--- config.mk ---
export PLATFORM = ihp-sg13g2
export DESIGN_NAME = hack_cpu_mc
export DESIGN_NICKNAME = d
export VERILOG_FILES = /design/src/rtl/hack_cpu_mc.sv
export SDC_FILE = /design/constraint.sdc
export NUM_CORES = 1
export LEC_CHECK = 0
export BUFFER_PORTS_ARGS = -buffer_cell sg13g2_buf_2
export CAP_MARGIN = 5
export CORE_UTILIZATION = 30
export DETAILED_ROUTE_END_ITERATION = 7
export MAX_ROUTING_LAYER = Metal4
export SLEW_MARGIN = 5
export SYNTH_ARGS = -nofsm -noshare
export SYNTH_HDL_FRONTEND = slang
export SYNTH_SLANG_ARGS = --single-unit
--- constraint.sdc ---
create_clock -name clk -period 3.9 [get_ports clk]
set_input_delay 0 -clock clk [delete_from_list [all_inputs] [get_ports clk]]
set_output_delay 0 -clock clk [all_outputs]
set_load 0.02 [all_outputs]
--- src/rtl/hack_cpu_mc.sv ---
`default_nettype none
// ============================================================================
// Module      : hack_cpu_mc
// Description : Multi-cycle Hack CPU. Separate instruction fetch and data
//               memory request/ack handshakes; FSM sequences FETCH, RDMEM
//               (M operand read), EXEC and WRMEM (M store).
//               Optional macro HACK_CPU_ILLEGAL_HALT_EN adds a HALT state
//               entered on C-instructions whose bits[14:13] are not 2'b11.
// Revision    : 1.0 - initial release
// ============================================================================
module hack_cpu_mc #(
  parameter int DATA_W   = 16,
  parameter int ADDR_W   = 15,
  parameter int RESET_PC = 0
) (
  input  logic              clk,
  input  logic              reset,
  output logic              instr_req,
  output logic [ADDR_W-1:0] instr_addr,
  input  logic              instr_valid,
  input  logic [DATA_W-1:0] instr_data,
  output logic              mem_req,
  output logic              mem_we,
  output logic [ADDR_W-1:0] mem_addr,
  output logic [DATA_W-1:0] mem_wdata,
  input  logic [DATA_W-1:0] mem_rdata,
  input  logic              mem_ack,
  output logic [ADDR_W-1:0] pc,
  output logic              retired,
  output logic              halted
);

  localparam logic [ADDR_W-1:0] c_RESET_PC = ADDR_W'(RESET_PC);
  localparam logic [ADDR_W-1:0] c_PC_ONE   = ADDR_W'(1);

`ifdef HACK_CPU_ILLEGAL_HALT_EN
  typedef enum logic [2:0] {
    S_FETCH = 3'd0,
    S_RDMEM = 3'd1,
    S_EXEC  = 3'd2,
    S_WRMEM = 3'd3,
    S_HALT  = 3'd4
  } state_t;
`else
  typedef enum logic [1:0] {
    S_FETCH = 2'd0,
    S_RDMEM = 2'd1,
    S_EXEC  = 2'd2,
    S_WRMEM = 2'd3
  } state_t;
`endif

  state_t r_state;
  state_t w_state_nxt;

  logic [DATA_W-1:0] r_a;
  logic [DATA_W-1:0] r_d;
  logic [DATA_W-1:0] r_ir;
  logic [DATA_W-1:0] r_mdr;
  logic [DATA_W-1:0] r_wdata;
  logic [ADDR_W-1:0] r_pc;

  logic w_ld_ir;
  logic w_ld_mdr;
  logic w_ld_wdata;
  logic w_commit;

  // Decode of the latched instruction; C fields sit in the low 13 bits
  logic w_is_c;
  assign w_is_c = r_ir[DATA_W-1];

  logic [DATA_W-1:0] w_x0, w_x1, w_y0, w_y1, w_y2, w_fo, w_alu;
  logic              w_zr, w_ng, w_jump;

  // Hack ALU: x = D, y = A or MDR, zx/nx/zy/ny/f/no applied in order
  always_comb begin
    w_x0  = r_ir[11] ? '0 : r_d;
    w_x1  = r_ir[10] ? ~w_x0 : w_x0;
    w_y0  = r_ir[12] ? r_mdr : r_a;
    w_y1  = r_ir[9] ? '0 : w_y0;
    w_y2  = r_ir[8] ? ~w_y1 : w_y1;
    w_fo  = r_ir[7] ? (w_x1 + w_y2) : (w_x1 & w_y2);
    w_alu = r_ir[6] ? ~w_fo : w_fo;
  end

  assign w_zr   = (w_alu == '0);
  assign w_ng   = w_alu[DATA_W-1];
  assign w_jump = w_is_c & ((r_ir[2] & w_ng) | (r_ir[1] & w_zr) | (r_ir[0] & ~w_ng & ~w_zr));

`ifdef HACK_CPU_ILLEGAL_HALT_EN
  logic w_illegal_fetch;
  assign w_illegal_fetch = instr_data[DATA_W-1] & (instr_data[14:13] != 2'b11);
`endif

  // State register
  always_ff @(posedge clk) begin
    if (reset) begin
      r_state <= S_FETCH;
    end else begin
      r_state <= w_state_nxt;
    end
  end

  // Next-state, handshake outputs and datapath load strobes
  always_comb begin
    w_state_nxt = r_state;
    instr_req   = 1'b0;
    mem_req     = 1'b0;
    mem_we      = 1'b0;
    w_ld_ir     = 1'b0;
    w_ld_mdr    = 1'b0;
    w_ld_wdata  = 1'b0;
    w_commit    = 1'b0;
    case (r_state)
      S_FETCH: begin
        instr_req = 1'b1;
        if (instr_valid) begin
          w_ld_ir = 1'b1;
          if (instr_data[DATA_W-1] && instr_data[12]) begin
            w_state_nxt = S_RDMEM;
          end else begin
            w_state_nxt = S_EXEC;
          end
`ifdef HACK_CPU_ILLEGAL_HALT_EN
          if (w_illegal_fetch) begin
            w_state_nxt = S_HALT;
          end
`endif
        end
      end
      S_RDMEM: begin
        mem_req = 1'b1;
        if (mem_ack) begin
          w_ld_mdr    = 1'b1;
          w_state_nxt = S_EXEC;
        end
      end
      S_EXEC: begin
        if (w_is_c && r_ir[3]) begin
          w_ld_wdata  = 1'b1;
          w_state_nxt = S_WRMEM;
        end else begin
          w_commit    = 1'b1;
          w_state_nxt = S_FETCH;
        end
      end
      S_WRMEM: begin
        mem_req = 1'b1;
        mem_we  = 1'b1;
        if (mem_ack) begin
          w_commit    = 1'b1;
          w_state_nxt = S_FETCH;
        end
      end
`ifdef HACK_CPU_ILLEGAL_HALT_EN
      S_HALT: begin
        w_state_nxt = S_HALT;
      end
`endif
      default: begin
        w_state_nxt = S_FETCH;
      end
    endcase
  end

  // Datapath registers; A/D/PC change only in the commit cycle so the
  // jump target and data address always see the pre-commit A
  always_ff @(posedge clk) begin
    if (reset) begin
      r_a     <= '0;
      r_d     <= '0;
      r_ir    <= '0;
      r_mdr   <= '0;
      r_wdata <= '0;
      r_pc    <= c_RESET_PC;
    end else begin
      if (w_ld_ir) begin
        r_ir <= instr_data;
      end
      if (w_ld_mdr) begin
        r_mdr <= mem_rdata;
      end
      if (w_ld_wdata) begin
        r_wdata <= w_alu;
      end
      if (w_commit) begin
        if (!w_is_c) begin
          r_a <= {1'b0, r_ir[DATA_W-2:0]};
        end else begin
          if (r_ir[5]) begin
            r_a <= w_alu;
          end
          if (r_ir[4]) begin
            r_d <= w_alu;
          end
        end
        r_pc <= w_jump ? r_a[ADDR_W-1:0] : (r_pc + c_PC_ONE);
      end
    end
  end

  assign instr_addr = r_pc;
  assign pc         = r_pc;
  assign mem_addr   = r_a[ADDR_W-1:0];
  assign mem_wdata  = r_wdata;
  // A reset landing on a commit cycle abandons the instruction
  assign retired    = w_commit & ~reset;

`ifdef HACK_CPU_ILLEGAL_HALT_EN
  assign halted = (r_state == S_HALT);
`else
  assign halted = 1'b0;
`endif

endmodule
`default_nettype wire

--- ihp-sg13g2_excerpts/config.mk ---
# Some lines of ihp-sg13g2/config.mk
# A value set with ?= is a default, which the design's own settings replace.
export DONT_USE_CELLS += \
sg13g2_lgcp_1 \
sg13g2_sighold \
sg13g2_slgcp_1 \
sg13g2_dfrbp_2
export CORE_MARGIN ?= 17.5
export PLACE_DENSITY ?= 0.65
export MIN_ROUTING_LAYER    ?= Metal2
export MAX_ROUTING_LAYER    ?= Metal5
--- ihp-sg13g2_excerpts/tech.lef ---
# Some lines of ihp-sg13g2/lef/sg13g2_tech.lef
LAYER Metal2
  TYPE ROUTING ;
  DIRECTION VERTICAL ;
  PITCH 0.48 ;
  WIDTH 0.20 ;
END Metal2
LAYER Metal3
  TYPE ROUTING ;
  DIRECTION HORIZONTAL ;
  PITCH 0.42 ;
  WIDTH 0.20 ;
END Metal3
LAYER Metal4
  TYPE ROUTING ;
  DIRECTION VERTICAL ;
  PITCH 0.48 ;
  WIDTH 0.20 ;
END Metal4
LAYER Metal5
  TYPE ROUTING ;
  DIRECTION HORIZONTAL ;
  PITCH 0.42 ;
  WIDTH 0.20 ;
END Metal5
# Some lines of ihp-sg13g2/lef/sg13g2_stdcell.lef
SITE CoreSite
  CLASS CORE ;
  SIZE 0.48 BY 3.78 ;
END CoreSite
--- ihp-sg13g2_excerpts/setRC.tcl ---
# Some lines of ihp-sg13g2/setRC.tcl
# kohm/um and pF/um, for estimates until the routed wires are extracted.
set_layer_rc -layer Metal2 -resistance 2.53519E-03 -capacitance 1.69121E-04
set_layer_rc -layer Metal3 -resistance 1.54329E-03 -capacitance 1.82832E-04
set_layer_rc -layer Metal4 -resistance 6.31424E-04 -capacitance 1.66454E-04
set_layer_rc -layer Metal5 -resistance 6.84051E-04 -capacitance 8.57431E-05
set_wire_rc -signal -resistance 2.07259E-03 -capacitance 1.73072E-04
set_wire_rc -clock -resistance 2.48603E-03 -capacitance 1.44812E-04
--- ihp-sg13g2_excerpts/cells.lib ---
/* An excerpt, not the whole library; the values are those that the flow read. It holds, for a
   selection of cell families, the type with the most total area after synthesis (run 1). It also
   covers part of the worst setup path after synthesis (run 1). Delay tables are given for some arcs
   of that path, cut to the rows and columns near its slews and loads. Of an arc's conditions, only
   those that set its delay on the path are kept. Other cells, attributes and tables are omitted. */
/* ihp-sg13g2/lib/sg13g2_stdcell_typ_1p20V_25C.lib */
library (sg13g2_stdcell_typ_1p20V_25C) {
  delay_model : table_lookup;
  capacitive_load_unit (1,pf);
  leakage_power_unit : "1pW";
  time_unit : "1ns";
  voltage_unit : "1V";
  nom_temperature : 25;
  nom_voltage : 1.2;
  operating_conditions (sg13g2_stdcell_typ_1p20V_25C) {
    process : 1;
    temperature : 25;
    voltage : 1.2;
  }
  lu_table_template (TIMING_DELAY_7x7ds1) {
    variable_1 : input_net_transition;
    variable_2 : total_output_net_capacitance;
  }
  cell (sg13g2_a21oi_1) {
    area : 9.072;
    cell_leakage_power : 114.477;
    pin (Y) {
      direction : "output";
      function : "!((A1*A2)+B1)";
    }
    pin (A1) {
      direction : "input";
      capacitance : 0.00301392;
      rise_capacitance : 0.00298592;
      fall_capacitance : 0.00304192;
    }
    pin (A2) {
      direction : "input";
      capacitance : 0.00304949;
      rise_capacitance : 0.00309582;
      fall_capacitance : 0.00300316;
    }
    pin (B1) {
      direction : "input";
      capacitance : 0.00287829;
      rise_capacitance : 0.0029488;
      fall_capacitance : 0.00280779;
    }
  }
  cell (sg13g2_a221oi_1) {
    area : 14.5152;
    pin (Y) {
      direction : "output";
      function : "!((A1*A2)+(B1*B2)+C1)";
      timing () {
        related_pin : "B1";
        timing_sense : negative_unate;
        timing_type : combinational;
        when : "(A1 * !A2 * B2 * !C1)";
        cell_rise (TIMING_DELAY_7x7ds1) {
          index_1 ("0.0966, 0.174, 0.3294");
          index_2 ("0.001, 0.0234");
          values ( \
            "0.122105, 0.32595", \
            "0.141586, 0.351917", \
            "0.169938, 0.40228" \
          );
        }
      }
    }
    pin (A1) {
      direction : "input";
      capacitance : 0.00296655;
      rise_capacitance : 0.00294125;
      fall_capacitance : 0.00299185;
    }
    pin (A2) {
      direction : "input";
      capacitance : 0.00300247;
      rise_capacitance : 0.00305076;
      fall_capacitance : 0.00295419;
    }
    pin (B1) {
      direction : "input";
      capacitance : 0.00292453;
      rise_capacitance : 0.00291621;
      fall_capacitance : 0.00293285;
    }
    pin (B2) {
      direction : "input";
      capacitance : 0.00302059;
      rise_capacitance : 0.00308525;
      fall_capacitance : 0.00295594;
    }
    pin (C1) {
      direction : "input";
      capacitance : 0.0028559;
      rise_capacitance : 0.00293337;
      fall_capacitance : 0.00277843;
    }
  }
  cell (sg13g2_buf_1) {
    area : 7.2576;
    cell_leakage_power : 110.317;
    pin (X) {
      direction : "output";
      function : "A";
    }
    pin (A) {
      direction : "input";
      capacitance : 0.00226339;
      rise_capacitance : 0.00229273;
      fall_capacitance : 0.00223405;
    }
  }
  cell (sg13g2_buf_16) {
    area : 45.36;
    pin (X) {
      direction : "output";
      function : "A";
      timing () {
        related_pin : "A";
        timing_sense : positive_unate;
        timing_type : combinational;
        cell_rise (TIMING_DELAY_7x7ds1) {
          index_1 ("0.0186, 0.0966");
          index_2 ("0.001, 0.3744");
          values ( \
            "0.0559696, 0.129942", \
            "0.09361, 0.168776" \
          );
        }
      }
    }
    pin (A) {
      direction : "input";
      capacitance : 0.0170499;
      rise_capacitance : 0.0173358;
      fall_capacitance : 0.016764;
    }
  }
  cell (sg13g2_dfrbpq_1) {
    area : 48.9888;
    cell_leakage_power : 510.516;
    pin (Q) {
      direction : "output";
      function : "IQ";
      timing () {
        related_pin : "CLK";
        timing_sense : non_unate;
        timing_type : rising_edge;
        cell_rise (TIMING_DELAY_7x7ds1) {
          index_1 ("0.0186, 0.0966, 0.174");
          index_2 ("0.001, 0.0234");
          values ( \
            "0.156312, 0.221556", \
            "0.193883, 0.259702", \
            "0.219552, 0.28525" \
          );
        }
      }
    }
    pin (CLK) {
      direction : "input";
      capacitance : 0.00276968;
      rise_capacitance : 0.00296935;
      fall_capacitance : 0.00253673;
    }
    pin (D) {
      direction : "input";
      capacitance : 0.00141962;
      rise_capacitance : 0.00140953;
      fall_capacitance : 0.00142972;
    }
    pin (RESET_B) {
      direction : "input";
      capacitance : 0.00508666;
      rise_capacitance : 0.00509659;
      fall_capacitance : 0.00507838;
    }
    ff (IQ,IQN) {
      clear : "RESET_B'";
      clocked_on : "CLK";
      next_state : "D";
    }
  }
  cell (sg13g2_mux2_2) {
    area : 19.9584;
    pin (X) {
      direction : "output";
      function : "(!S*A0)+(S*A1)";
      timing () {
        related_pin : "S";
        timing_sense : negative_unate;
        timing_type : combinational;
        when : "(A0 * !A1)";
        cell_fall (TIMING_DELAY_7x7ds1) {
          index_1 ("0.0186, 0.0966");
          index_2 ("0.001, 0.0468, 0.078");
          values ( \
            "0.15996, 0.238554, 0.27659", \
            "0.193317, 0.272163, 0.310003" \
          );
        }
      }
    }
    pin (A0) {
      direction : "input";
      capacitance : 0.00277208;
      rise_capacitance : 0.00281155;
      fall_capacitance : 0.0027326;
    }
    pin (A1) {
      direction : "input";
      capacitance : 0.00287527;
      rise_capacitance : 0.00291488;
      fall_capacitance : 0.00283566;
    }
    pin (S) {
      direction : "input";
      capacitance : 0.00504218;
      rise_capacitance : 0.0050886;
      fall_capacitance : 0.00499575;
    }
  }
  cell (sg13g2_nand2_1) {
    area : 7.2576;
    cell_leakage_power : 81.2456;
    pin (Y) {
      direction : "output";
      function : "!(A*B)";
    }
    pin (A) {
      direction : "input";
      capacitance : 0.00288593;
      rise_capacitance : 0.00292764;
      fall_capacitance : 0.00284422;
    }
    pin (B) {
      direction : "input";
      capacitance : 0.00297812;
      rise_capacitance : 0.00309603;
      fall_capacitance : 0.0028602;
    }
  }
  cell (sg13g2_nand4_1) {
    area : 10.8864;
    pin (Y) {
      direction : "output";
      function : "!(A*B*C*D)";
      timing () {
        related_pin : "D";
        timing_sense : negative_unate;
        timing_type : combinational;
        cell_fall (TIMING_DELAY_7x7ds1) {
          index_1 ("0.0966, 0.174, 0.3294");
          index_2 ("0.001, 0.0234");
          values ( \
            "0.108794, 0.289985", \
            "0.1265, 0.313436", \
            "0.15249, 0.354015" \
          );
        }
      }
    }
    pin (A) {
      direction : "input";
      capacitance : 0.00287103;
      rise_capacitance : 0.00290247;
      fall_capacitance : 0.00283958;
    }
    pin (B) {
      direction : "input";
      capacitance : 0.00301034;
      rise_capacitance : 0.00310698;
      fall_capacitance : 0.00291369;
    }
    pin (C) {
      direction : "input";
      capacitance : 0.00302907;
      rise_capacitance : 0.00313842;
      fall_capacitance : 0.00291972;
    }
    pin (D) {
      direction : "input";
      capacitance : 0.00299934;
      rise_capacitance : 0.00312127;
      fall_capacitance : 0.00287742;
    }
  }
  cell (sg13g2_nor2_1) {
    area : 7.2576;
    cell_leakage_power : 82.9235;
    pin (Y) {
      direction : "output";
      function : "!(A+B)";
    }
    pin (A) {
      direction : "input";
      capacitance : 0.00304068;
      rise_capacitance : 0.00301218;
      fall_capacitance : 0.00306918;
    }
    pin (B) {
      direction : "input";
      capacitance : 0.00291906;
      rise_capacitance : 0.00299277;
      fall_capacitance : 0.00284534;
    }
  }
  cell (sg13g2_nor4_1) {
    area : 10.8864;
    pin (Y) {
      direction : "output";
      function : "!(A+B+C+D)";
      timing () {
        related_pin : "B";
        timing_sense : negative_unate;
        timing_type : combinational;
        cell_rise (TIMING_DELAY_7x7ds1) {
          index_1 ("0.0186, 0.0966");
          index_2 ("0.001, 0.0234, 0.039");
          values ( \
            "0.110973, 0.377816, 0.561058", \
            "0.136035, 0.404107, 0.587948" \
          );
        }
      }
    }
    pin (A) {
      direction : "input";
      capacitance : 0.00298675;
      rise_capacitance : 0.0029524;
      fall_capacitance : 0.00302109;
    }
    pin (B) {
      direction : "input";
      capacitance : 0.003003;
      rise_capacitance : 0.00299387;
      fall_capacitance : 0.00301212;
    }
    pin (C) {
      direction : "input";
      capacitance : 0.00297233;
      rise_capacitance : 0.00298617;
      fall_capacitance : 0.00295848;
    }
    pin (D) {
      direction : "input";
      capacitance : 0.00283259;
      rise_capacitance : 0.00292446;
      fall_capacitance : 0.00274073;
    }
  }
  cell (sg13g2_o21ai_1) {
    area : 9.072;
    pin (Y) {
      direction : "output";
      function : "!((A1+A2)*B1)";
      timing () {
        related_pin : "A2";
        timing_sense : negative_unate;
        timing_type : combinational;
        cell_rise (TIMING_DELAY_7x7ds1) {
          index_1 ("0.0186, 0.0966");
          index_2 ("0.001, 0.0234, 0.039");
          values ( \
            "0.0584838, 0.216364, 0.323736", \
            "0.0878974, 0.251992, 0.359716" \
          );
        }
      }
    }
    pin (A1) {
      direction : "input";
      capacitance : 0.00337155;
      rise_capacitance : 0.00346418;
      fall_capacitance : 0.00327892;
    }
    pin (A2) {
      direction : "input";
      capacitance : 0.0033406;
      rise_capacitance : 0.00352754;
      fall_capacitance : 0.00315366;
    }
    pin (B1) {
      direction : "input";
      capacitance : 0.00320963;
      rise_capacitance : 0.00329962;
      fall_capacitance : 0.00311964;
    }
  }
}
The excerpt's cells in the synthesized netlist (run 1):

Instances and area
* dfrbpq_1: number 97, total area 4751.9 um2
* nand2_1: number 171, total area 1241.0 um2
* a21oi_1: number 125, total area 1134.0 um2
* buf_1: number 102, total area 740.3 um2
* nor2_1: number 85, total area 616.9 um2
* o21ai_1: number 65, total area 589.7 um2
* a221oi_1: number 19, total area 275.8 um2
* nand4_1: number 24, total area 261.3 um2
* nor4_1: number 16, total area 174.2 um2
* buf_16: number 2, total area 90.7 um2
* mux2_2: number 2, total area 39.9 um2
* other types (27): number 388, total area 4417.8 um2
* all cells: number 1096, total area 14333.5 um2

Worst setup path after synthesis (run 1), arc by arc:

No wires, ideal clock.

* path type: register to register
* clock arrival at the launching flip-flop: 0.0000 ns

Arc by arc
* dfrbpq_1: pins CLK->Q, edges rise->rise, input transition 0.0000 ns, fanout 1, load capacitance 0.0087 pF, arc delay 0.1698 ns, arrival at the output 0.1698 ns
* buf_8: pins A->X, edges rise->rise, input transition 0.0467 ns, fanout 5, load capacitance 0.0377 pF, arc delay 0.0840 ns, arrival at the output 0.2537 ns
* buf_16: pins A->X, edges rise->rise, input transition 0.0333 ns, fanout 10, load capacitance 0.0464 pF, arc delay 0.0721 ns, arrival at the output 0.3258 ns
* mux2_2: pins S->X, edges rise->fall, input transition 0.0261 ns, fanout 3, load capacitance 0.0106 pF, arc delay 0.1797 ns, arrival at the output 0.5055 ns
* mux2_1: pins S->X, edges fall->rise, input transition 0.0482 ns, fanout 2, load capacitance 0.0062 pF, arc delay 0.1443 ns, arrival at the output 0.6498 ns
* nand3_1: pins C->Y, edges rise->fall, input transition 0.0445 ns, fanout 4, load capacitance 0.0119 pF, arc delay 0.1322 ns, arrival at the output 0.7820 ns
* a221oi_1: pins B1->Y, edges fall->rise, input transition 0.1295 ns, fanout 1, load capacitance 0.0031 pF, arc delay 0.1500 ns, arrival at the output 0.9319 ns
* nand4_1: pins D->Y, edges rise->fall, input transition 0.1147 ns, fanout 1, load capacitance 0.0032 pF, arc delay 0.1305 ns, arrival at the output 1.0624 ns
* o21ai_1: pins A2->Y, edges fall->rise, input transition 0.0888 ns, fanout 1, load capacitance 0.0087 pF, arc delay 0.1412 ns, arrival at the output 1.2036 ns
* buf_8: pins A->X, edges rise->rise, input transition 0.1284 ns, fanout 9, load capacitance 0.0320 pF, arc delay 0.1162 ns, arrival at the output 1.3199 ns
* a21o_1: pins A2->X, edges rise->rise, input transition 0.0342 ns, fanout 4, load capacitance 0.0125 pF, arc delay 0.1276 ns, arrival at the output 1.4475 ns
* a21oi_1: pins A2->Y, edges rise->fall, input transition 0.0651 ns, fanout 1, load capacitance 0.0030 pF, arc delay 0.0698 ns, arrival at the output 1.5174 ns
* nor4_1: pins B->Y, edges fall->rise, input transition 0.0432 ns, fanout 1, load capacitance 0.0051 pF, arc delay 0.1678 ns, arrival at the output 1.6851 ns
* mux2_1: pins S->X, edges rise->fall, input transition 0.1514 ns, fanout 3, load capacitance 0.0101 pF, arc delay 0.2140 ns, arrival at the output 1.8991 ns
* nand2b_1: pins A_N->Y, edges fall->fall, input transition 0.0559 ns, fanout 2, load capacitance 0.0055 pF, arc delay 0.0976 ns, arrival at the output 1.9966 ns
* a221oi_1: pins A1->Y, edges fall->rise, input transition 0.0670 ns, fanout 1, load capacitance 0.0087 pF, arc delay 0.1938 ns, arrival at the output 2.1905 ns
* buf_8: pins A->X, edges rise->rise, input transition 0.1774 ns, fanout 8, load capacitance 0.0487 pF, arc delay 0.1386 ns, arrival at the output 2.3290 ns
* buf_16: pins A->X, edges rise->rise, input transition 0.0440 ns, fanout 10, load capacitance 0.0253 pF, arc delay 0.0731 ns, arrival at the output 2.4021 ns
* or4_1: pins B->X, edges rise->rise, input transition 0.0215 ns, fanout 1, load capacitance 0.0031 pF, arc delay 0.0748 ns, arrival at the output 2.4769 ns
* nand4_1: pins C->Y, edges rise->fall, input transition 0.0297 ns, fanout 1, load capacitance 0.0014 pF, arc delay 0.0863 ns, arrival at the output 2.5632 ns

* data arrival time: 2.5632 ns
* data required time: 3.7664 ns
* slack: 1.2032 ns

==> impl_metrics.py, run 1 <==
metrics = {
    "global_route": {
        "grt.total_usage": 0.0979,
        "grt_pass1_vias": 8259,
        "grt_pass1_wl_um": 54100,
        "antenna_found_initial": 0,
        "overflow": 0,
        "grt_max_degree": 17,
    },
    "logic_synthesis": {
        "ys_seq_elements": 97,
        "synthCells": 1096,
        "yosysWarnings": 1,
        "ys_seq_area_frac": 0.332,
        "ys_types": 38,
        "syn_area_sq_um": 14300,
        "avgSynthCellArea_sq_um": 13.1,
        "ys.flop_type": "dfrbpq_1",
    },
    "sta": {
        "max_freq_mhz": 278,
        "rsz0062_at_grt": "no",
        "max-slew-margin-rel": 0.844,
        "setup_violations": 0,
        "hold_viol": 0,
        "drv_slew": 0,
        "timing.setup.tns_ns": 0,
        "finalCriticalPeriod_ns": 3.60,
        "max_slew.worst_pin.slew_ns": 0.391,
        "finClkSkew_ns": 0.00698,
        "whs_ns": 0.0678,
        "drv_fanout": 1,
        "min_period_over_period": 0.924,
    },
    "clock_tree": {
        "clkSinkCount": 97,
        "path_clk_slew_ns": 0.03,
        "cts_tree": "done",
        "clock_latency_ns": 0.30,
        "cts_buffers": 17,
        "clk_path_buf_depth": 2,
        "htree_levels": 4,
        "clockRootBuffer": "buf_8",
    },
    "placement": {
        "port_buffers": 100,
        "globalplace.congestion": 0.643,
        "place_hpwl_um": 28600,
    },
    "die": {
        "core-area_sq_um": 47000,
        "dieArea_sq_um": 64300,
        "rows": 57,
        "io_pins": 102,
        "taps": 0,
        "die_h_um": 254,
        "start_util": 0.305,
        "die_x_um": 254,
    },
    "setup_path": {
        "crit_top_cell": "buf_1",
        "path_max_fanout": 8,
        "slowest_stage": "dfrbpq_1",
        "slowest_delay_ns": 0.34,
        "arrival_ns": 3.78,
        "start_kind": "flop",
        "crit_path_end_kind": "flop",
        "cp_data_required_time_ns": 4.08,
        "critical_path_class": "flop to flop",
        "cp_cell_sequence": "buf_1, buf_1, xor2_1, nand3_1, a221oi_1, a221oi_1, nand2b_1, a21oi_2, a221oi_1, nor4_1, mux2_1, xnor2_1, o21ai_1, buf_1, buf_1, o21ai_1, nand4_1",
    },
    "routing": {
        "vias": 8155,
        "first_iter_violations": 460,
        "antenna_left": 0,
        "wl_per_cell_um": 26.0,
        "drc_errors": 0,
        "finalWirelength_um": 34900,
        "vias_per_cell": 6.07,
        "first_pass_iters": 5,
    },
    "pwr": {
        "power.leakage_nw": 1940,
        "peakVddDrop_v": 0.00471,
        "power_density_nw_per_um2": 168,
    },
    "finish": {
        "area_growth_pct": 18.4,
        "final_common_cell": "nand2_1",
        "n_fill_cell": 3118,
        "nNetsFinal": 1366,
        "final_cell_mix": "nand2_1, a21oi_1, buf_1",
        "antennaDiodeCount": 0,
        "final_core_util": 0.362,
        "drive_gt1_frac": 0.0953,
    },
    "flow_run": {
        "cap_violations": 0,
    },
    "status": {
        "status": "finished, violations left",
        "violations": "fanout limit",
    },
    "worst_hold_path": {
        "holdCritPathClass": "input pin to flop",
    },
}
-- routing by layer --
layer | wire length [um] | global-route usage | up-vias
Metal1 | - | - | 4179
Metal2 | 16700 | 0.163 | 3771
Metal3 | 17100 | 0.123 | 205
Metal4 | 1050 | 0 | 0
Metal5 | 0 | - | -
-- Yosys cell counts (2+ instances only) --
master	n	area, sq um
a21o_1	15	191
a21oi_1	125	1130
a221oi_1	19	276
a22oi_1	6	65.1
and2_1	30	272
and3_1	11	140
and4_1	5	72.6
buf_1	102	740
buf_16	2	90.7
buf_2	9	81.6
buf_4	5	72.6
buf_8	8	189
dfrbpq_1	97	4750
inv_1	31	169
mux2_1	26	472
mux2_2	2	39.9
nand2_1	171	1240
nand2b_1	40	363
nand3_1	33	299
nand3b_1	15	191
nand4_1	24	261
nor2_1	85	617
nor2b_1	23	209
nor3_1	37	336
nor4_1	16	174
nor4_2	3	65.3
o21ai_1	65	590
or2_1	11	99.8
or3_1	6	76.2
or4_1	20	290
xnor2_1	39	566
xor2_1	9	131
-- critical path: cells and delay by family (launching register included) --
| kind | cells | cell delay [ns] |
|---|---|---|
| buffers and inverters | 4 | 0.91 |
| AO/OA/AOI/OAI | 6 | 0.90 |
| AND/OR/NAND/NOR | 4 | 0.66 |
| XOR/XNOR | 2 | 0.40 |
| flip-flops | 1 | 0.34 |
| multiplexers | 1 | 0.26 |
-- registers in the layout (all words and copies together), names as in the netlist --
signal and count:
r_ir 16, r_mdr 16, mem_wdata 16, r_d 16, instr_addr 15, r_a 16
r_state 2
-- final timing paths --
| check | startpoint | end | slack, ns | depth (start not counted) |
|---|---|---|---|---|
| hold reg to reg | r_d[3] | r_d[3] | 0.30 | 2 |
| setup / recovery | r_ir[10] | instr_addr[11] | 0.30 | 17 |
| hold / removal | mem_ack | r_state[1] | 0.07 | 4 |
| setup reg to reg | r_ir[10] | instr_addr[11] | 0.30 | 17 |
-- timing repair --
| action | in CTS | in global routing |
|---|---|---|
| hold endpoints to repair | 35 | 0 |
| hold buffers | 36 | 0 |
| setup buffers | 0 | 1 |
| gates resized for setup | 0 | 1 |
| setup endpoints to repair | 0 | 6 |
-- power breakdown --
group	internal (mW)	total [mW]	switching, mW
combinational	0.180	0.480	0.300
clock	0.626	0.948	0.321
sequential	1.39	1.42	0.0272
-- metrics by stage --
stage	power, mW	instances	worst slack, ns	area [sq um]
6_report	2.84	1343	0.298	17000
3_3_place_gp	1.87	1274	0.386	15500
5_1_grt	2.94	1343	0.0232	17000
4_1_cts	2.85	1342	0.302	17000
2_1_floorplan	1.77	1192	1.20	15000
3_5_place_dp	1.88	1274	0.309	15500
-- final cells by class --
type	instances	area (sq um)	area share
Clock buffer	17	749	0.0441
Clock inverter	15	81.6	0.00481
Inverter	31	169	0.00994
Multi-Input combinational cell	840	8220	0.484
Sequential cell	97	4750	0.280
Tie cell	98	711	0.0419
Timing Repair Buffer	245	2290	0.135
-- kinds of logic after synthesis --
family / Yosys count / synth area share
simple gates: 533 / 0.331
compound gates: 231 / 0.158
buf+inv: 157 / 0.0937
flops: 97 / 0.332
xor+xnor: 48 / 0.0486
mux: 28 / 0.0357
other cells: 2 / 0.00101
No activity file was read; power rests on OpenSTA's default activity.
==> inputs of run 2 (changes only) <==
--- a/config.mk
+++ b/config.mk
@@ -5,6 +5,7 @@
 export SDC_FILE = /design/constraint.sdc
 export NUM_CORES = 1
 export LEC_CHECK = 0
+export ABC_AREA = 1
 export BUFFER_PORTS_ARGS = -buffer_cell sg13g2_buf_2
 export CAP_MARGIN = 5
 export CORE_UTILIZATION = 30
==> impl_metrics.py, run 2 <==
metrics = {
    "die": {
        "start_util": 0.304,
        "die_h_um": 230,
        "die_x_um": 230,
        "dieArea_sq_um": 53000,
        "rows": 51,
        "taps": 0,
        "core-area_sq_um": 37600,
        "io_pins": 102,
    },
    "routing": {
        "maxUsedRoutingLayer": "Metal4",
        "wl_per_cell_um": 23.2,
        "antenna_left": 0,
        "wl_metal2_um": 12700,
        "first_iter_violations": 277,
        "first_pass_iters": 4,
        "finalWirelength_um": 25700,
        "drc_errors": 0,
        "metal4_wirelength_um": 504,
        "wl_metal3_um": 12500,
        "vias_per_cell": 5.41,
        "vias": 5979,
    },
    "finish": {
        "final_common_cell": "nand2_1",
        "drive_gt1_frac": 0.144,
        "regArea_sq_um": 4750,
        "multi_input_area_sq_um": 5490,
        "n_fill_cell": 2419,
        "nNetsFinal": 1129,
        "final_cell_area_sq_um": 14200,
        "area_growth_pct": 24.3,
        "final_cell_mix": "nand2_1, a21oi_1, o21ai_1",
        "antennaDiodeCount": 0,
    },
    "logic_synthesis": {
        "synth_top_area_frac": 0.416,
        "synthCells": 863,
        "ys_types": 29,
        "syn_area_sq_um": 11400,
        "synth_area_leader_cell": "dfrbpq_1",
        "yosysWarnings": 1,
        "synth.area.top_cells": "dfrbpq_1, nand2_1, a21oi_1, o21ai_1, xnor2_1",
        "yosysMostFrequentCell": "nand2_1",
        "avgSynthCellArea_sq_um": 13.2,
        "ys.flop_type": "dfrbpq_1",
        "ys_seq_elements": 97,
        "synth_commonest_cells": "nand2_1, a21oi_1, o21ai_1",
        "ys_seq_area_frac": 0.416,
    },
    "setup_path": {
        "crit_top_cell": "nand2_2",
        "critical_path_class": "flop to flop",
        "slowest_delay_ns": 0.22,
        "slowest_stage": "xnor2_1",
        "crit_path_end_kind": "flop",
        "arrival_ns": 3.52,
        "start_kind": "flop",
        "r2r_slack_ns": 0.56,
        "path_max_fanout": 8,
        "cp_data_required_time_ns": 4.09,
    },
    "clock_tree": {
        "postCtsHoldBufs": 34,
        "clkSinkCount": 97,
        "path_clk_slew_ns": 0.03,
        "postCtsSetupRepairBufs": 0,
        "cts_resized": 0,
        "cts_buffers": 17,
        "cts_tree": "done",
        "htree_levels": 4,
        "clk_path_buf_depth": 2,
        "clockRootBuffer": "buf_8",
        "clock_latency_ns": 0.30,
    },
    "sta": {
        "timing.setup.tns_ns": 0,
        "drv_fanout": 1,
        "finalCriticalPeriod_ns": 3.34,
        "setup_violations": 0,
        "max_freq_mhz": 300,
        "rsz0062_at_grt": "no",
        "hold_viol": 0,
        "drv_slew": 0,
        "max-slew-margin-rel": 0.832,
        "finClkSkew_ns": 0.00811,
        "max_slew.worst_pin.slew_ns": 0.420,
        "min_period_over_period": 0.855,
    },
    "global_route": {
        "grt_max_degree": 17,
        "overflow": 0,
        "grt_pass1_vias": 6144,
        "grt.total_usage": 0.0908,
        "antenna_found_initial": 0,
        "grt_pass1_wl_um": 40200,
    },
    "placement": {
        "port_buffers": 100,
        "placed_area_sq_um": 12800,
        "place_hpwl_um": 20900,
        "globalplace.congestion": 0.597,
    },
    "status": {
        "violations": "fanout limit",
        "status": "finished, violations left",
    },
    "pwr": {
        "peakVddDrop_v": 0.00507,
        "power.leakage_nw": 1530,
        "power_density_nw_per_um2": 211,
    },
    "worst_hold_path": {
        "holdCritPathClass": "input pin to flop",
    },
    "flow_run": {
        "cap_violations": 0,
    },
}
run 2: cell count changes after synthesis, moves of 31 or more:
| cell | before | now |
|---|---|---|
| buf_1 | 102 | 68 |
| inv_1 | 31 | 89 |
| nor2_1 | 85 | 35 |
| nand2b_1 | 40 | 9 |
| o21ai_1 | 65 | 105 |
| nand2_2 | 0 | 32 |
run 2: per-stage QoR:
stage | instances | utilization | hold slack [ns] | setup slack [ns] | total power, mW
final | 1106 | 0.378 | 0.0143 | 0.565 | 3.00
after global routing | 1106 | 0.378 | 0.0522 | 0.267 | 3.13
after CTS | 1106 | 0.378 | 0.00224 | 0.614 | 3.02
after detailed placement | 1040 | 0.341 | 0.204 | 0.618 | 2.05
after global placement | 1040 | 0.341 | 0.205 | 0.682 | 2.04
after floorplan | 959 | - | 0.140 | 1.50 | 1.88
run 2: worst paths after layout:
kind / from / depth (start not counted) / end
max reg2reg: r_ir[11] / 34 / instr_addr[11]
max: r_ir[11] / 34 / instr_addr[11]
min reg2reg: r_ir[14] / 2 / r_ir[14]
min: instr_valid / 3 / r_ir[5]
run 2: layout make-up:
cell class / count / area share
inverter: 93 / 0.0369
tie: 98 / 0.0500
timing repair buffer: 195 / 0.134
sequential: 97 / 0.334
clock inverter: 15 / 0.00574
clock buffer: 17 / 0.0527
multi-input combinational: 591 / 0.386
run 2: logic make-up after synthesis:
group	after synthesis	share of synthesized area
xor+xnor	65	0.0825
buf+inv	173	0.103
other cells	2	0.00127
flops	97	0.416
simple gates	307	0.222
compound gates	219	0.176
run 2: where the power goes:
part | total (mW) | internal (mW) | switching, mW
Combinational | 0.611 | 0.209 | 0.401
Clock | 0.938 | 0.626 | 0.311
Sequential | 1.45 | 1.42 | 0.0342
run 2: routing by layer:
layer   vias to the layer above  track usage
Metal2                     2705        0.154
Metal5                        -            -
Metal1                     3197            -
Metal3                       77        0.113
Metal4                        0            0
run 2: worst max-delay path: cells and delay by family, from the launching register on:
family / cells / cell delay, ns
AO/OA/AOI/OAI: 1 / 0.19
XOR/XNOR: 2 / 0.36
buffers and inverters: 4 / 0.59
flip-flops: 1 / 0.21
AND/OR/NAND/NOR: 27 / 1.89
==> inputs of run 3 (changes only) <==
==> constraint.sdc (replaced) <==
create_clock -name clk -period 3.61 [get_ports clk]
set_input_delay 0 -clock clk [delete_from_list [all_inputs] [get_ports clk]]
set_output_delay 0 -clock clk [all_outputs]
set_load 0.02 [all_outputs]
==> impl_metrics.py, run 3 (same netlist as run 2, synthesis figures left out) <==
metrics = {
    "clock_tree": {
        "clkSinkCount": 97,
        "postCtsSetupRepairBufs": 0,
        "cts_buffers": 17,
        "cts_resized": 0,
        "htree_levels": 4,
        "cts_tree": "done",
        "path_clk_slew_ns": 0.03,
        "clockRootBuffer": "buf_8",
        "clock_latency_ns": 0.31,
        "clk_path_buf_depth": 2,
    },
    "placement": {
        "place_hpwl_um": 21000,
        "port_buffers": 100,
        "globalplace.congestion": 0.594,
        "dp.cells": 1035,
    },
    "sta": {
        "drv_slew": 0,
        "timing.setup.tns_ns": 0,
        "hold_viol": 0,
        "max-slew-margin-rel": 0.783,
        "finClkSkew_ns": 0.0128,
        "max_freq_mhz": 305,
        "max_slew.worst_pin.slew_ns": 0.544,
        "drv_fanout": 1,
        "rsz0062_at_grt": "no",
        "min_period_over_period": 0.909,
        "setup_violations": 0,
        "finalCriticalPeriod_ns": 3.28,
    },
    "pwr": {
        "p_comb_frac": 0.202,
        "power_density_nw_per_um2": 228,
        "swShare": 0.246,
        "peakVddDrop_v": 0.00642,
        "power.leakage_nw": 1520,
        "p_sw_uw": 797,
        "p_int_mw": 2.44,
        "p_clk_frac": 0.313,
        "seqPwrFrac": 0.486,
    },
    "flow_run": {
        "cap_violations": 0,
    },
    "finish": {
        "final_common_cell": "nand2_1",
        "instances_no_fill": 1102,
        "nNetsFinal": 1125,
        "final_cell_mix": "nand2_1, a21oi_1, o21ai_1",
        "antennaDiodeCount": 0,
        "n_fill_cell": 2461,
        "area_growth_pct": 24.2,
        "drive_gt1_frac": 0.144,
    },
    "routing": {
        "finalWirelength_um": 25700,
        "first_pass_iters": 4,
        "first_iter_violations": 273,
        "wl_per_cell_um": 23.3,
        "wl_metal2_um": 12700,
        "vias": 6010,
        "antenna_left": 0,
        "wl_metal3_um": 12300,
        "drc_errors": 0,
        "vias_per_cell": 5.45,
        "metal4_wirelength_um": 609,
    },
    "setup_path": {
        "path_max_fanout": 8,
        "reg2reg_to": "instr_addr[7]",
        "slowest_delay_ns": 0.26,
        "critical_path_class": "flop to flop",
        "start_kind": "flop",
        "crit_top_cell": "nand2_2",
        "r2r_slack_ns": 0.33,
        "crit_path_end_kind": "flop",
        "cp_data_required_time_ns": 3.80,
        "slowest_stage": "buf_1",
        "rr_worst_depth": 34,
        "arrival_ns": 3.47,
        "timing.rr.start": "r_ir[12]",
    },
    "worst_hold_path": {
        "min_path_cells": 3,
        "min_delay_worst_endpoint": "r_ir[5]",
        "holdCritPathClass": "input pin to flop",
        "min_from": "instr_valid",
    },
    "die": {
        "die_x_um": 230,
        "taps": 0,
        "core-area_sq_um": 37600,
        "die_h_um": 230,
        "io_pins": 102,
        "start_util": 0.304,
        "dieArea_sq_um": 53000,
        "rows": 51,
    },
    "global_route": {
        "grt_pass1_wl_um": 40100,
        "grt_max_degree": 17,
        "antenna_found_initial": 0,
        "grt.total_usage": 0.0907,
        "grt_pass1_vias": 6210,
        "overflow": 0,
    },
    "status": {
        "status": "finished, violations left",
        "violations": "fanout limit",
    },
}
## run 3: power groups by stage
| stage | sequential, mW | combinational [mW] | clock, mW |
|---|---|---|---|
| 4_1_cts | 1.57 | 0.652 | 1.04 |
| 3_3_place_gp | 1.58 | 0.618 | 0 |
| 5_1_grt | 1.58 | 0.733 | 1.08 |
| 3_5_place_dp | 1.58 | 0.624 | 0 |
| 6_report | 1.57 | 0.652 | 1.01 |
| 2_1_floorplan | 1.57 | 0.461 | 0 |
## run 3: per-layer routing
| layer | track usage | share of wire | up-vias |
|---|---|---|---|
| Metal1 | - | - | 3195 |
| Metal2 | 0.152 | 0.50 | 2701 |
| Metal3 | 0.114 | 0.48 | 114 |
| Metal4 | 0.000248 | 0.024 | 0 |
| Metal5 | - | 0 | - |
## run 3: cell type report
class                           instances  area, sq um  area share
Clock inverter                         15         81.6     0.00575
Clock buffer                           17          749      0.0528
Timing Repair Buffer                  191         1890       0.133
Inverter                               93          524      0.0369
Multi-Input combinational cell        591         5490       0.387
Tie cell                               98          711      0.0501
Sequential cell                        97         4750       0.335
## run 3: how the worst max path moves through the flow
stage / startpoint / endpoint / slack (ns) / cells after the start
global placement: r_ir[12] / instr_addr[9] / 0.46 / 34
CTS: r_ir[12] / instr_addr[7] / 0.35 / 34
detailed placement: r_ir[12] / instr_addr[7] / 0.36 / 34
finish: r_ir[12] / instr_addr[7] / 0.33 / 34
global route: r_ir[12] / instr_addr[7] / 0.009 / 34
floorplan: r_ir[11] / instr_addr[13] / 1.21 / 31
## run 3: timing repair
action | in CTS | in global routing
hold endpoints to repair | 36 | 0
hold buffers | 35 | 0
setup endpoints to repair | 0 | 0
## run 3: through the flow
stage	util	setup slack, ns	total power [mW]	hold slack, ns	cell area (sq um)
global route	0.378	0.00900	3.38	0.0313	14200
detailed placement	0.340	0.364	2.21	0.210	12800
floorplan	-	1.21	2.03	0.140	12100
finish	0.378	0.327	3.23	0.0130	14200
global placement	0.340	0.455	2.20	0.208	12800
CTS	0.378	0.352	3.26	0.00867	14200
## run 3: worst max-delay path, delay by kind of cell (launching register included)
| kind | cells | cell delay [ns] |
|---|---|---|
| AOI/OAI and AO/OA | 1 | 0.18 |
| xor gates and xnor gates | 1 | 0.21 |
| buffers and inverters | 2 | 0.44 |
| DFF | 1 | 0.23 |
| and+or+nand+nor | 30 | 2.12 |
